[config.mk]
export PLATFORM = ihp-sg13g2
export DESIGN_NAME = dual_core_mem_arbiter
export DESIGN_NICKNAME = d
export VERILOG_FILES = /design/src/rtl/arb_pkg.sv /design/src/rtl/dual_core_mem_arbiter_rr_select.sv /design/src/rtl/dual_core_mem_arbiter.sv
export SDC_FILE = /design/constraint.sdc
export NUM_CORES = 1
export LEC_CHECK = 0
export BUFFER_PORTS_ARGS = -buffer_cell sg13g2_buf_2
export CAP_MARGIN = 25
export CORE_MARGIN = 25
export CORE_UTILIZATION = 31
export DETAILED_ROUTE_END_ITERATION = 16
export GPL_TIMING_DRIVEN = 0
export PLACE_DENSITY = 0.65
export SLEW_MARGIN = 20
export SYNTH_ARGS = -nofsm -noshare
export SYNTH_HDL_FRONTEND = slang
export SYNTH_SLANG_ARGS = --single-unit
[constraint.sdc]
create_clock -name clk -period 2.3 [get_ports clk]
set_input_delay 0.23 -clock clk [delete_from_list [all_inputs] [get_ports clk]]
set_output_delay 0.23 -clock clk [all_outputs]
set_load 0.1 [all_outputs]
[src/rtl/arb_pkg.sv]
// Shared types and constants for the dual-core memory arbiter.
package arb_pkg;

   localparam int NUM_CORES = 2;

   typedef enum logic [1:0] {
      IDLE,
      ISSUE,
      WAIT_RD
   } state_t;

   typedef logic owner_t;

   // One-hot core mask for a core index.
   function automatic logic [NUM_CORES-1:0] owner_onehot(input owner_t o);
      return o ? 2'b10 : 2'b01;
   endfunction

endpackage

[src/rtl/dual_core_mem_arbiter_rr_select.sv]
// Combinational two-way round-robin selector: a lone requester always wins,
// a tie is broken in favour of the core named by rr.
module rr_select
   import arb_pkg::*;
(
   input  logic [1:0] req,
   input  owner_t     rr,
   output logic [1:0] gnt
);

   // Pick the winner; only a tie consults the round-robin pointer.
   always_comb begin
      gnt = 2'b00;
      if (req == 2'b11) begin
         gnt = owner_onehot(rr);
      end else begin
         gnt = req;
      end
   end

endmodule

[src/rtl/dual_core_mem_arbiter.sv]
// Two-core arbiter in front of a single memory port, one transaction in flight.
// Optional macro ARB_PERF_CNT_EN adds saturating grant/conflict counters.
module dual_core_mem_arbiter
   import arb_pkg::*;
#(
   parameter int ADDR_W = 32,
   parameter int DATA_W = 32
) (
   input  logic                      clk,
   input  logic                      rst,
   input  logic [1:0]                core_req,
   input  logic [1:0]                core_we,
   input  logic [2*ADDR_W-1:0]       core_addr,
   input  logic [2*DATA_W-1:0]       core_wdata,
   input  logic [2*(DATA_W/8)-1:0]   core_be,
   output logic [1:0]                core_gnt,
   output logic [1:0]                core_rvalid,
   output logic [DATA_W-1:0]         core_rdata,
   output logic                      mem_req,
   output logic                      mem_we,
   output logic [ADDR_W-1:0]         mem_addr,
   output logic [DATA_W-1:0]         mem_wdata,
   output logic [(DATA_W/8)-1:0]     mem_be,
   input  logic                      mem_ready,
   input  logic                      mem_rvalid,
   input  logic [DATA_W-1:0]         mem_rdata
`ifdef ARB_PERF_CNT_EN
   ,
   output logic [31:0]               perf_gnt0,
   output logic [31:0]               perf_gnt1,
   output logic [31:0]               perf_conflict
`endif
);

   localparam int BE_W = DATA_W / 8;

   state_t              state;
   state_t              state_next;
   owner_t              rr;
   owner_t              owner;
   logic [1:0]          sel_gnt;
   logic                win;
   logic                wr_done;
   logic                rd_done;
   logic                lat_we;
   logic [ADDR_W-1:0]   lat_addr;
   logic [DATA_W-1:0]   lat_wdata;
   logic [BE_W-1:0]     lat_be;

   rr_select u_rr_select (
      .req (core_req),
      .rr  (rr),
      .gnt (sel_gnt)
   );

   assign win       = sel_gnt[1];
   assign mem_we    = lat_we;
   assign mem_addr  = lat_addr;
   assign mem_wdata = lat_wdata;
   assign mem_be    = lat_be;

   // State register.
   always_ff @(posedge clk) begin
      if (rst) begin
         state <= IDLE;
      end else begin
         state <= state_next;
      end
   end

   // Next state, grant pulse, memory request and completion strobes.
   always_comb begin
      state_next = state;
      core_gnt   = 2'b00;
      mem_req    = 1'b0;
      wr_done    = 1'b0;
      rd_done    = 1'b0;
      if (!rst) begin
         unique case (state)
            IDLE: begin
               if (|core_req) begin
                  core_gnt   = sel_gnt;
                  state_next = ISSUE;
               end
            end
            ISSUE: begin
               mem_req = 1'b1;
               if (mem_ready) begin
                  if (lat_we) begin
                     wr_done    = 1'b1;
                     state_next = IDLE;
                  end else begin
                     state_next = WAIT_RD;
                  end
               end
            end
            WAIT_RD: begin
               if (mem_rvalid) begin
                  rd_done    = 1'b1;
                  state_next = IDLE;
               end
            end
            default: state_next = IDLE;
         endcase
      end
   end

   // Latch the winner's request, advance rr, and register completions.
   always_ff @(posedge clk) begin
      if (rst) begin
         rr          <= 1'b0;
         owner       <= 1'b0;
         lat_we      <= 1'b0;
         lat_addr    <= '0;
         lat_wdata   <= '0;
         lat_be      <= '0;
         core_rvalid <= 2'b00;
         core_rdata  <= '0;
      end else begin
         if (|core_gnt) begin
            owner     <= win;
            rr        <= ~win;
            lat_we    <= win ? core_we[1] : core_we[0];
            lat_addr  <= win ? core_addr[2*ADDR_W-1:ADDR_W] : core_addr[ADDR_W-1:0];
            lat_wdata <= win ? core_wdata[2*DATA_W-1:DATA_W] : core_wdata[DATA_W-1:0];
            lat_be    <= win ? core_be[2*BE_W-1:BE_W] : core_be[BE_W-1:0];
         end
         core_rvalid <= 2'b00;
         if (wr_done) begin
            core_rvalid <= owner_onehot(owner);
            core_rdata  <= '0;
         end else if (rd_done) begin
            core_rvalid <= owner_onehot(owner);
            core_rdata  <= mem_rdata;
         end
      end
   end

`ifdef ARB_PERF_CNT_EN
   // Saturating per-core grant counters and IDLE-cycle conflict counter.
   always_ff @(posedge clk) begin
      if (rst) begin
         perf_gnt0     <= '0;
         perf_gnt1     <= '0;
         perf_conflict <= '0;
      end else begin
         if (core_gnt[0] && (perf_gnt0 != '1)) begin
            perf_gnt0 <= perf_gnt0 + 32'd1;
         end
         if (core_gnt[1] && (perf_gnt1 != '1)) begin
            perf_gnt1 <= perf_gnt1 + 32'd1;
         end
         if ((state == IDLE) && (core_req == 2'b11) && (perf_conflict != '1)) begin
            perf_conflict <= perf_conflict + 32'd1;
         end
      end
   end
`endif

endmodule

# Word-level counts from Yosys, hierarchy flattened
# Index checks and enable logic that the tools add are counted.
totals:
  n_memories: 0
  romBits: 0
  input_bits: 176
  out_inout_bits: 106
  ram_bits: 0
  latchBits: 0
  register_bits: 107
classes:
  n_eq_ne: 6
  n_shift: 0
  muxes: 26
  n_bitwise: 1
  order_cmp: 0
  n_addsub: 0
  n_mul: 0
  n_div: 0
  n_reduce_logical: 5
ops:
  columns: ["operator", "n"]
  rows:
  - ["$mux 32", 2]
  - ["$mux 2", 12]
  - ["$mux 1", 10]
  - ["$ne 2x2->1 const B", 3]
  - ["$pmux 2 s3", 1]
  - ["$reduce_or 2->1", 3]
  - ["$eq 2x2->1 const B", 2]
  - ["$mux 4", 1]
  - ["$reduce_and 3->1", 1]
  - ["$eq 2x1->1 const B", 1]
  - ["$logic_not 2->1", 1]
  - ["$not 1->1", 1]

# Depth between registers and ports, before layout
# Gate-level depths: netlist of the first run.
depth:
  depth_word: 6
  ltp_mapped: 7
  mapped_depth_nobuf: 3

# By module
# From an unflattened synthesis of the first run, not the netlist that was laid out.
hier_totals:
  hier_cells: 495
  area_unflattened_um2: 10118.9
by_module_without_submodules:
  columns: ["mod", "area_per_inst_um2", "instances", "cells_each"]
  rows:
  - ["dual_core_mem_arbiter", 10086.2, 1, 491]
  - ["rr_select", 32.7, 1, 4]

# Worst setup path before layout of the first run
# OpenSTA, ideal clock, no wires.
synth_path:
  kind: "register -> output"
  start: "register state[1]"
  end: "output core_gnt[0]"
  arrival_time_ns: 1.870
  stages_incl_launch_ff: 7
  path_buffers: 4
  required_ns: 2.070
  slack_ns: 0.200
  cell_sequence: "dfrbpq_1 -> buf_8 -> or2_1 -> buf_4 -> buf_16 -> buf_8 -> nor4_1"
synth_between:
  elab_chain_cells: 3
synth_lines:
  columns: ["item", "line", "source"]
  rows:
  - ["start, declared", "dual_core_mem_arbiter.sv:37", "state_t state;"]
  - ["start signal, assigned", "dual_core_mem_arbiter.sv:67", "state <= state_next;"]
  - ["$logic_not 2->1", "dual_core_mem_arbiter.sv:79", "unique case (state)"]
  - ["$mux 2", "dual_core_mem_arbiter.sv:79", null]
  - ["$mux 2", "dual_core_mem_arbiter.sv:78", "if (!rst) begin"]
  - ["end, declared", "dual_core_mem_arbiter.sv:16", "output logic [1:0] core_gnt,"]
# Every way passes these cells.

# Worst setup path in the final report of the first run
layout_path:
  start: "register state[1]"
  end: "output core_gnt[1]"
# Same word-level chain as after synthesis.

==> metrics.md, run 1 <==
| Metric | Value |
|---|---|
| Status | finished with violations |
| Failing checks | fanout limit |
| Final Wtd Congestion | approximately 0.60 |
| Num rows | 48 |
| Num CTS Buffers | 17 |
| Die Wd | roughly 240 um |
| Peak supply drop | approximately 0.0048 V |
| PD cells | roughly 370 nW/um^2 |
| Final WL | about 39000 um |
| Area Growth Syn to Fin | 43.4% |
| CTS resizes | 0 |
| First-pass GRT wire length | about 56000 um |
| Post-DP HPWL | 32300 um |
| CTS H-Tree Depth | 4 |
| Share of cells above drive strength 1 | approximately a third |
| Largest net degree at the start of global routing | 17 |
| Core area | around 34000 um^2 |
| Critical path fanouts, max | 8 |
| Final hold viol count | 0 |
| Critical path arrival | ~1.9 ns |
| Synth warnings | 1 |
| Psw | about 0.0016 W |
| Critical path class | reg -> out |
| HP Class | in -> reg |
| Clock latency on the worst-skew pair | about 0.3 ns |
| Pint | 0.00418 W |
| Unrepaired setup endpoints after global routing | false |
| Diodes inserted | 0 |
| Nets | approximately 1.3k |
| Initial antenna violation count | 0 |
| Finished Cell Area | between 15000 and 20000 um^2 |
| Average vias per placed instance | roughly 6 |
| Tmin final | around 2.1 ns |
| Initial Utilization | roughly a third |
| Worst Tran Pin Value | 0.374 ns |
| WL/cell | about 35 um |
| Worst setup EP type | output pin |
| ANT nets after route | 0 |
| Clock root buffer | buf_8 |
| IO Pins | about 280 |
| Logic gate share of total power | around a quarter |
| Sequential area share after synthesis | 48.6% |
| DR pass1 iterations | 4 |
| Fillcell total | around 2.1k |
| CTS Sinks | between 100 and 150 |
| Final setup fails | 0 |
| Cell Area, Synth | about 11000 um^2 |
| CTS tree | done |
| Net Sw Frac | a little over a quarter |
| Placed cell area | 14700 um^2 |
| Critical path buffers and inverters | 6 |
| Max-cap violation count | 0 |
| Die Y | roughly 240 um |
| Top cell by count, worst path | buf_8 |
| Clock Path Buffers | 2 |
| Reg clk slew, reported paths | roughly 0.03 ns |
| Die Area | 56000 um^2 |
| Hold slack | around 0.10 ns |
| DRC violations left | 0 |
| Worst endpoint required time | just over 2 ns |
| DRT iter0 DRCs | around 450 |
| Slowest cell delay on critical path | about 0.30 ns |
| Avg Inst Size Synth | 17.7 um^2 |
| Period utilization | a little over 90% |
| PortBufs | between 200 and 300 |
| Sequential power share | 47.9% |
| Pleak | about 1200 nW |
| Setup Fix Bufs, Post-CTS | 0 |
| Seq cells post-synth | 107 |
| Vias in the first global route | ~7.0k |
| Ys flop type | dfrbpq_1 |
| Mapped Cells | around 600 |
| Placed cells | 1080 |
| Fin Clk Skew | approximately 0.0041 ns |
| Fin Setup TNS | 0 ns |
| Tot GR Track Use | a little under a tenth |
| Final non-filler cell total | roughly 1.1k |
| Fmax | between 400 and 500 MHz |
| Distinct cells, synth | 23 |
| Overflow left after global routing | 0 |
| Relative slew slack | between 80% and 90% |
| Core Util, Final | 45.9% |
| Worst-path cell chain | buf_8 -> nor2_1 -> buf_8 -> buf_1 -> buf_8 -> buf_1 -> nand3b_1 -> nor2_1 -> buf_2 |
| Final Slew Violations | 0 |
| Top delay family on crit path | buffers and inverters |
| # Taps | 0 |
| Hold_buf cts | 0 |
| Startpoint class of the critical path | flop |
| DR vias | 6807 |
| Clock power share | between 20 and 30% |
| Max-fanout violation count | 1 |
| Slowest library cell on the worst path | buf_1 |
area by class of cell:
cell class | count | area, um^2 | area share [%]
multi-input cells | 400 | 4100 | 26.5
tie cells | 107 | 777 | 5.02
clock buffers | 17 | 749 | 4.84
clock inverters | 5 | 27.2 | 0.176
flip-flops and latches | 107 | 5240 | 33.9
plain buffers | 97 | 1410 | 9.08
repair buffers | 363 | 3140 | 20.3
inverters | 6 | 38.1 | 0.246
final timing paths:
path | slack (ns) | cells after the start | from | end
worst max-delay path | 0.18 | 9 | state[1] | core_gnt[1]
worst min-delay path | 0.10 | 3 | mem_rdata[14] | core_rdata[14]
worst max register to register | 0.74 | 8 | state[1] | mem_wdata[14]
worst min register to register | 0.29 | 1 | owner | core_rvalid[0]
power by group through the flow:
stage | Combinational [W] | Sequential (W) | Clock, W
after floorplan | 0.000468 | 0.00325 | 0
after global placement | 0.00131 | 0.00277 | 0
after detailed placement | 0.00137 | 0.00277 | 0
after CTS | 0.00137 | 0.00275 | 0.00166
after global routing | 0.00145 | 0.00276 | 0.00173
final | 0.00137 | 0.00275 | 0.00162
worst reg2reg max path, stage by stage (launching register included):
cell	delay, ns
dfrbpq_1	0.18
buf_8	0.08
nor2_1	0.09
buf_8	0.10
buf_1	0.30
buf_8	0.17
buf_1	0.18
a21oi_1	0.11
nor4_1	0.19
registers in the layout, summed over array words and instances, names as in the netlist:
register     flops
core_rdata      32
owner            1
rr               1
mem_addr        32
state            2
mem_wdata       32
core_rvalid      2
mem_we           1
mem_be           4
placed cells by master (no fill, tap or decap), types with 3 or more instances in the layout:
| cell | n |
|---|---|
| a21oi_1 | 104 |
| buf_1 | 110 |
| buf_16 | 20 |
| buf_2 | 314 |
| buf_4 | 4 |
| buf_8 | 29 |
| dfrbpq_1 | 107 |
| inv_1 | 10 |
| nand3b_1 | 3 |
| nand4_1 | 32 |
| nor2_1 | 3 |
| nor2b_1 | 3 |
| nor3_1 | 4 |
| nor4_1 | 207 |
| o21ai_1 | 34 |
| tiehi | 107 |
through the flow:
step                setup WS [ns]  power (W)
CTS                        0.0765    0.00579
detailed placement          0.423    0.00415
floorplan                   0.200    0.00372
global route               0.0149    0.00594
finish                      0.184    0.00574
global placement            0.903    0.00408
metal layers:
layer | up-vias | wire length (um) | GRT usage (%)
Metal5 | - | 61 | 0
Metal1 | 3363 | - | -
Metal3 | 241 | 16900 | 14.1
Metal4 | 9 | 1840 | 0.504
Metal2 | 3194 | 20000 | 22.6
cells by family (layout without fill, tap and decap cells):
kind of cell,after synthesis,after routing,share of synthesized area (%)
AO/OA/AOI/OAI,139,139,11.7
other,1,107,0.0672
buffers and inverters,103,488,13.4
flip-flops,107,107,48.6
AND/OR/NAND/NOR,261,261,26.3
Yosys cell counts, types with 3 or more instances:
library cell	instances	area, um^2
buf_2	35	318
dfrbpq_1	107	5240
buf_16	4	181
buf_1	26	189
buf_8	28	660
nor2_1	3	21.8
buf_4	4	58.1
nand4_1	32	348
nand3b_1	3	38.1
a21oi_1	104	943
o21ai_1	34	308
nor2b_1	3	27.2
nor4_1	207	2250
nor3_1	4	36.3
inv_1	5	27.2
No activity file was read; power rests on OpenSTA's default activity.
==> inputs of run 2 (changes only) <==
Settings changed: PLACE_DENSITY 0.65 to 0.66, SYNTH_HIERARCHICAL from default to 1.
==> metrics.md, run 2 <==
| Metric | Value |
|---|---|
| PortBufs | roughly 280 |
| Initial Utilization | a little under a third |
| Hold_buf cts | 0 |
| Synth warnings | 4 |
| Area Growth Syn to Fin | 43.3% |
| Pint | 0.00414 W |
| Global route hottest layer | Metal2 |
| Distinct cells, synth | 24 |
| HP Class | in -> reg |
| Net Sw Frac | 24.0% |
| Worst setup EP type | output pin |
| Share of cells above drive strength 1 | between 30% and 40% |
| Vias in the first global route | roughly 5.3k |
| Largest net degree at the start of global routing | 17 |
| Final hold viol count | 0 |
| Post-DP HPWL | roughly 25000 um |
| Nets | 1117 |
| Worst Tran Pin Value | between 0.2 and 0.3 ns |
| Psw | about 0.0013 W |
| Placed cells | 922 |
| Relative slew slack | 88.1% |
| Worst endpoint required time | around 2.1 ns |
| Num CTS Buffers | 17 |
| Startpoint class of the critical path | flop |
| Clock power share | just under 30% |
| Critical path class | reg -> out |
| Metal4 Use GR | 0% |
| Top cells by area, synth | dfrbpq_1, mux2_1, nor2b_1, nand4_1, o21ai_1 |
| DR vias | between 4k and 5k |
| Grt Metal3 use | between 10% and 20% |
| Final Slew Violations | 0 |
| Period utilization | just under 90% |
| Failing checks | fanout limit |
| DRT iter0 DRCs | between 200 and 250 |
| Die Y | ~230 um |
| Slowest cell delay on critical path | ~0.25 ns |
| Critical path arrival | approximately 1.8 ns |
| Sequential area share after synthesis | between 50 and 60% |
| Final setup fails | 0 |
| Final Wtd Congestion | 0.590 |
| Top cells by count, synth | mux2_1, dfrbpq_1, nor2b_1 |
| ANT nets after route | 0 |
| Tmin final | ~2.0 ns |
| Critical path fanouts, max | 8 |
| Max-fanout violation count | 1 |
| Diodes inserted | 0 |
| PD cells | 376 nW/um^2 |
| Logic gate share of total power | 20.5% |
| Core area | 32000 um^2 |
| DR pass1 iterations | 4 |
| Seq cells post-synth | 107 |
| Setup WS pre-CTS | 0.0809 ns |
| GR Metal2 Demand/Resource | about 16% |
| Most common cell after layout, fill and taps aside | buf_2 |
| Overflow left after global routing | 0 |
| Most frequent cells in the layout | buf_2, mux2_1, dfrbpq_1, tiehi, buf_1 |
| Worst-path cell chain | nand2b_1 -> and2_1 -> buf_1 -> buf_2 -> buf_1 -> buf_1 -> inv_1 -> nor2_1 -> buf_2 |
| Average vias per placed instance | 5.13 |
| Final non-filler cell total | about 940 |
| Clock root buffer | buf_8 |
| Status | finished with violations |
| Slowest library cell on the worst path | buf_1 |
| Max-cap violation count | 0 |
| Peak supply drop | 0.00373 V |
| Initial antenna violation count | 0 |
| Reg clk slew, reported paths | roughly 0.03 ns |
| DRC violations left | 0 |
| Worst setup margin | around 0.3 ns |
| Clock Path Buffers | 2 |
| Fin Setup TNS | 0 ns |
| Clock latency on the worst-skew pair | about 0.3 ns |
| WL/cell | approximately 31 um |
| Synth area leader | dfrbpq_1 |
| First-pass GRT wire length | just over 40000 um |
| # Taps | 0 |
| CTS Sinks | approximately 110 |
| Avg Inst Size Synth | 20.4 um^2 |
| Final WL | just under 30000 um |
| IO Pins | ~280 |
| Unrepaired setup endpoints after global routing | false |
| Num rows | 47 |
| Tot Pwr | roughly 0.0055 W |
| Ys flop type | dfrbpq_1 |
| CTS tree | done |
| Fmax | 498 MHz |
| Top cell by count, worst path | buf_1 |
| Cell Area, Synth | around 10000 um^2 |
| Pleak | approximately 1200 nW |
| Die Area | around 53000 um^2 |
| Tot GR Track Use | just over 7% |
| Core Util, Final | a little under half |
| Sequential power share | between 50% and 60% |
| Mapped Cells | between 400 and 500 |
| Die Wd | 231 um |
| CTS H-Tree Depth | 4 |
| Fin Clk Skew | between 0.003 and 0.004 ns |
| Top-count cell post-synth | mux2_1 |
| Post-synth top area share | between 50% and 60% |
==> run 2: cell count changes after synthesis, moves of 3 or more <==
cell	delta
nor4_1	-207
buf_8	-27
buf_1	+11
mux2_1	+138
nor2b_1	+69
buf_4	+3
a21oi_1	-70
buf_2	-34
==> run 2: layout make-up <==
type                       instances  area [um^2]
buffer                            48          494
multi-input combinational        332         4340
sequential                       107         5240
tie                              107          777
clock inverter                     5         27.2
timing repair buffer             321         2840
clock buffer                      17          749
inverter                           7         38.1
fill                            1913        17500
==> run 2: timing repair <==
action | in CTS | in global routing
endpoints found under the setup margin | 0 | 1
gates resized for setup | 0 | 1
setup buffers | 0 | 0
==> run 2: final timing paths <==
check | startpoint | slack [ns] | cells past startpoint | endpoint
hold / removal | mem_ready | 0.11 | 2 | state[0]
hold reg to reg | owner | 0.29 | 1 | core_rvalid[0]
setup / recovery | rr | 0.29 | 9 | core_gnt[1]
setup reg to reg | rr | 0.31 | 12 | mem_addr[29]
==> run 2: metrics by stage <==
| stage | cell area (um^2) | hold slack, ns |
|---|---|---|
| after floorplan | 10900 | 0.248 |
| after global placement | 13400 | 0.284 |
| after detailed placement | 13700 | 0.282 |
| after CTS | 14500 | 0.0768 |
| after global routing | 14500 | 0.0786 |
| final | 14500 | 0.105 |
==> run 2: logic make-up (layout without fill, tap and decap cells) <==
family          after synthesis  in the layout  share of synthesized area [%]
buf+inv                      55            398                           5.25
other cells                   1            107                         0.0717
compound gates               73             73                           6.65
mux                         138            138                           24.7
flops                       107            107                           51.8
simple gates                121            121                           11.5
==> run 2: critical path, delay by kind of cell, from the launching register on <==
family / cells / cell delay, ns
flops: 1 / 0.20
buf+inv: 6 / 1.05
simple gates: 3 / 0.24
==> run 2: metal layers <==
layer   vias up  routed length [um]
Metal2     2179               14900
Metal1     2624                   -
Metal3       38               14300
Metal4        0                 147
Metal5        -                   0
==> run 2: power by group through the flow <==
stage | logic, W | registers [W] | clock network [W]
after floorplan | 0.000373 | 0.00320 | 0
after global placement | 0.00110 | 0.00276 | 0
after detailed placement | 0.00112 | 0.00276 | 0
after CTS | 0.00113 | 0.00274 | 0.00163
after global routing | 0.00118 | 0.00275 | 0.00170
final | 0.00112 | 0.00274 | 0.00160
==> inputs of run 3 (changes only) <==
Settings changed: CTS_BUF_LIST from default to sg13g2_buf_8.
==> metrics.md, run 3 (synthesis results as in run 2) <==
| Metric | Value |
|---|---|
| Critical path fanouts, max | 8 |
| Period utilization | roughly 86% |
| Metal2 wire length | around 15000 um |
| # Taps | 0 |
| Num CTS Buffers | 17 |
| Final setup fails | 0 |
| Fin Setup TNS | 0 ns |
| Setup WS pre-CTS | just over 0.08 ns |
| Slowest cell delay on critical path | 0.24 ns |
| Nets | 1117 |
| Routed Metal4 length | approximately 170 um |
| Top delay family on crit path | buffers and inverters |
| Detail Route Metal3 WL | roughly 14000 um |
| Clock latency on the worst-skew pair | approximately 0.24 ns |
| Most common cell after layout, fill and taps aside | buf_2 |
| Peak supply drop | ~0.0037 V |
| DRT iter0 DRCs | slightly below 200 |
| ANT nets after route | 0 |
| Final Slew Violations | 0 |
| Tmin final | 1.98 ns |
| Die Area | around 53000 um^2 |
| Die Y | between 200 and 250 um |
| Worst setup EP type | flop |
| Fillcell total | slightly below 2k |
| Final Wtd Congestion | just under 0.6 |
| Area of the multi-input gates | approximately 4300 um^2 |
| Die Wd | approximately 230 um |
| Critical path class | reg -> reg |
| DR vias | slightly below 5k |
| Max-cap violation count | 0 |
| Critical path arrival | about 2.1 ns |
| DR pass1 iterations | 6 |
| CTS Sinks | around 110 |
| Num rows | 47 |
| Post-DP HPWL | approximately 25000 um |
| Status | finished with violations |
| Final WL | slightly below 30000 um |
| Unrepaired setup endpoints after global routing | false |
| Initial Utilization | about a third |
| Fmax | roughly 510 MHz |
| Critical path buffers and inverters | 7 |
| Diodes inserted | 0 |
| Tot GR Track Use | ~7% |
| Clock root buffer | buf_8 |
| DRC violations left | 0 |
| Overflow left after global routing | 0 |
| Worst endpoint required time | ~2.4 ns |
| Initial antenna violation count | 0 |
| Hold slack | 0.165 ns |
| Relative slew slack | between 80 and 90% |
| Pleak | roughly 1200 nW |
| Failing checks | fanout limit |
| Average vias per placed instance | just over 5 |
| Area Growth Syn to Fin | 39.9% |
| Worst setup margin | roughly 0.32 ns |
| Worst Tran Pin Value | approximately 0.28 ns |
| Share of cells above drive strength 1 | between 30% and 40% |
| First-pass GRT wire length | between 40000 and 50000 um |
| PD cells | 344 nW/um^2 |
| Reg clk slew, reported paths | about 0.04 ns |
| Core Util, Final | between 40 and 50% |
| Clock Path Buffers | 2 |
| Top cell by count, worst path | buf_1 |
| Most frequent cells in the layout | buf_2, mux2_1, dfrbpq_1, tiehi, buf_1 |
| Register area | ~5200 um^2 |
| Startpoint class of the critical path | flop |
| CTS H-Tree Depth | 4 |
| HP Class | in -> reg |
| WL/cell | 31.2 um |
| Tot Pwr | between 0.004 and 0.005 W |
| Fin Clk Skew | ~0.0036 ns |
| PortBufs | approximately 280 |
| Final hold viol count | 0 |
| Largest net degree at the start of global routing | 17 |
| IO Pins | ~280 |
| Slowest library cell on the worst path | buf_1 |
| CTS tree | done |
| Vias in the first global route | between 5k and 6k |
| Core area | about 32000 um^2 |
| Worst-path cell chain | nand2b_1 -> and2_1 -> buf_1 -> buf_2 -> nor2_1 -> or3_1 -> buf_4 -> buf_16 -> buf_1 -> buf_16 -> buf_1 -> mux2_1 |
| Max-fanout violation count | 1 |
==> run 3: cell count changes in the layout (fill, tap and decap cells not counted) <==
cell / change
buf_8: +16
buf_16: -16
==> run 3: cell type report <==
| cell class | count | area share [%] |
|---|---|---|
| buffer | 48 | 3.49 |
| timing repair buffer | 321 | 20.0 |
| multi-input combinational | 332 | 30.6 |
| clock buffer | 17 | 2.83 |
| sequential | 107 | 37.0 |
| inverter | 7 | 0.269 |
| tie | 107 | 5.49 |
| clock inverter | 5 | 0.192 |
==> run 3: through the flow <==
step / cells / cell area (um^2)
global route: 944 / 14200
global placement: 880 / 13400
CTS: 944 / 14200
floorplan: 601 / 10900
detailed placement: 922 / 13700
finish: 944 / 14200
==> run 3: path summary, 6_finish.rpt <==
check,from,endpoint,slack (ns),depth (start not counted)
worst max-delay path,rr,mem_addr[29],0.32,12
worst min-delay path,mem_ready,state[0],0.16,2
worst max register to register,rr,mem_addr[29],0.32,12
worst min register to register,owner,core_rvalid[0],0.29,1
==> run 3: report_power, final <==
group	internal, W	total [W]	switching (W)
Combinational	0.000399	0.00112	0.000719
Clock	0.000546	0.00101	0.000465
Sequential	0.00270	0.00274	0.0000414
==> run 3: per-layer routing <==
metal	vias up	track usage [%]	part of all wire [%]
Metal1	2626	-	-
Metal2	2189	16.4	51
Metal4	0	0	0.56
Metal3	47	12.7	49
Metal5	-	0	0
==> run 3: what timing repair did <==
action                                 CTS  global route
setup endpoints to repair                0             1
hold buffers                             0             0
setup buffers                            0             0
endpoints found under the hold margin    0             0
resized for setup                        0             1
==> run 3: worst reg2reg max path, stage delays in order (launching register included) <==
cell and delay, ns:
dfrbpq_1 0.19, nand2b_1 0.09, and2_1 0.08, buf_1 0.11, buf_2 0.17, nor2_1 0.08
or3_1 0.08, buf_4 0.13, buf_16 0.09, buf_1 0.24, buf_16 0.15, buf_1 0.24
mux2_1 0.22
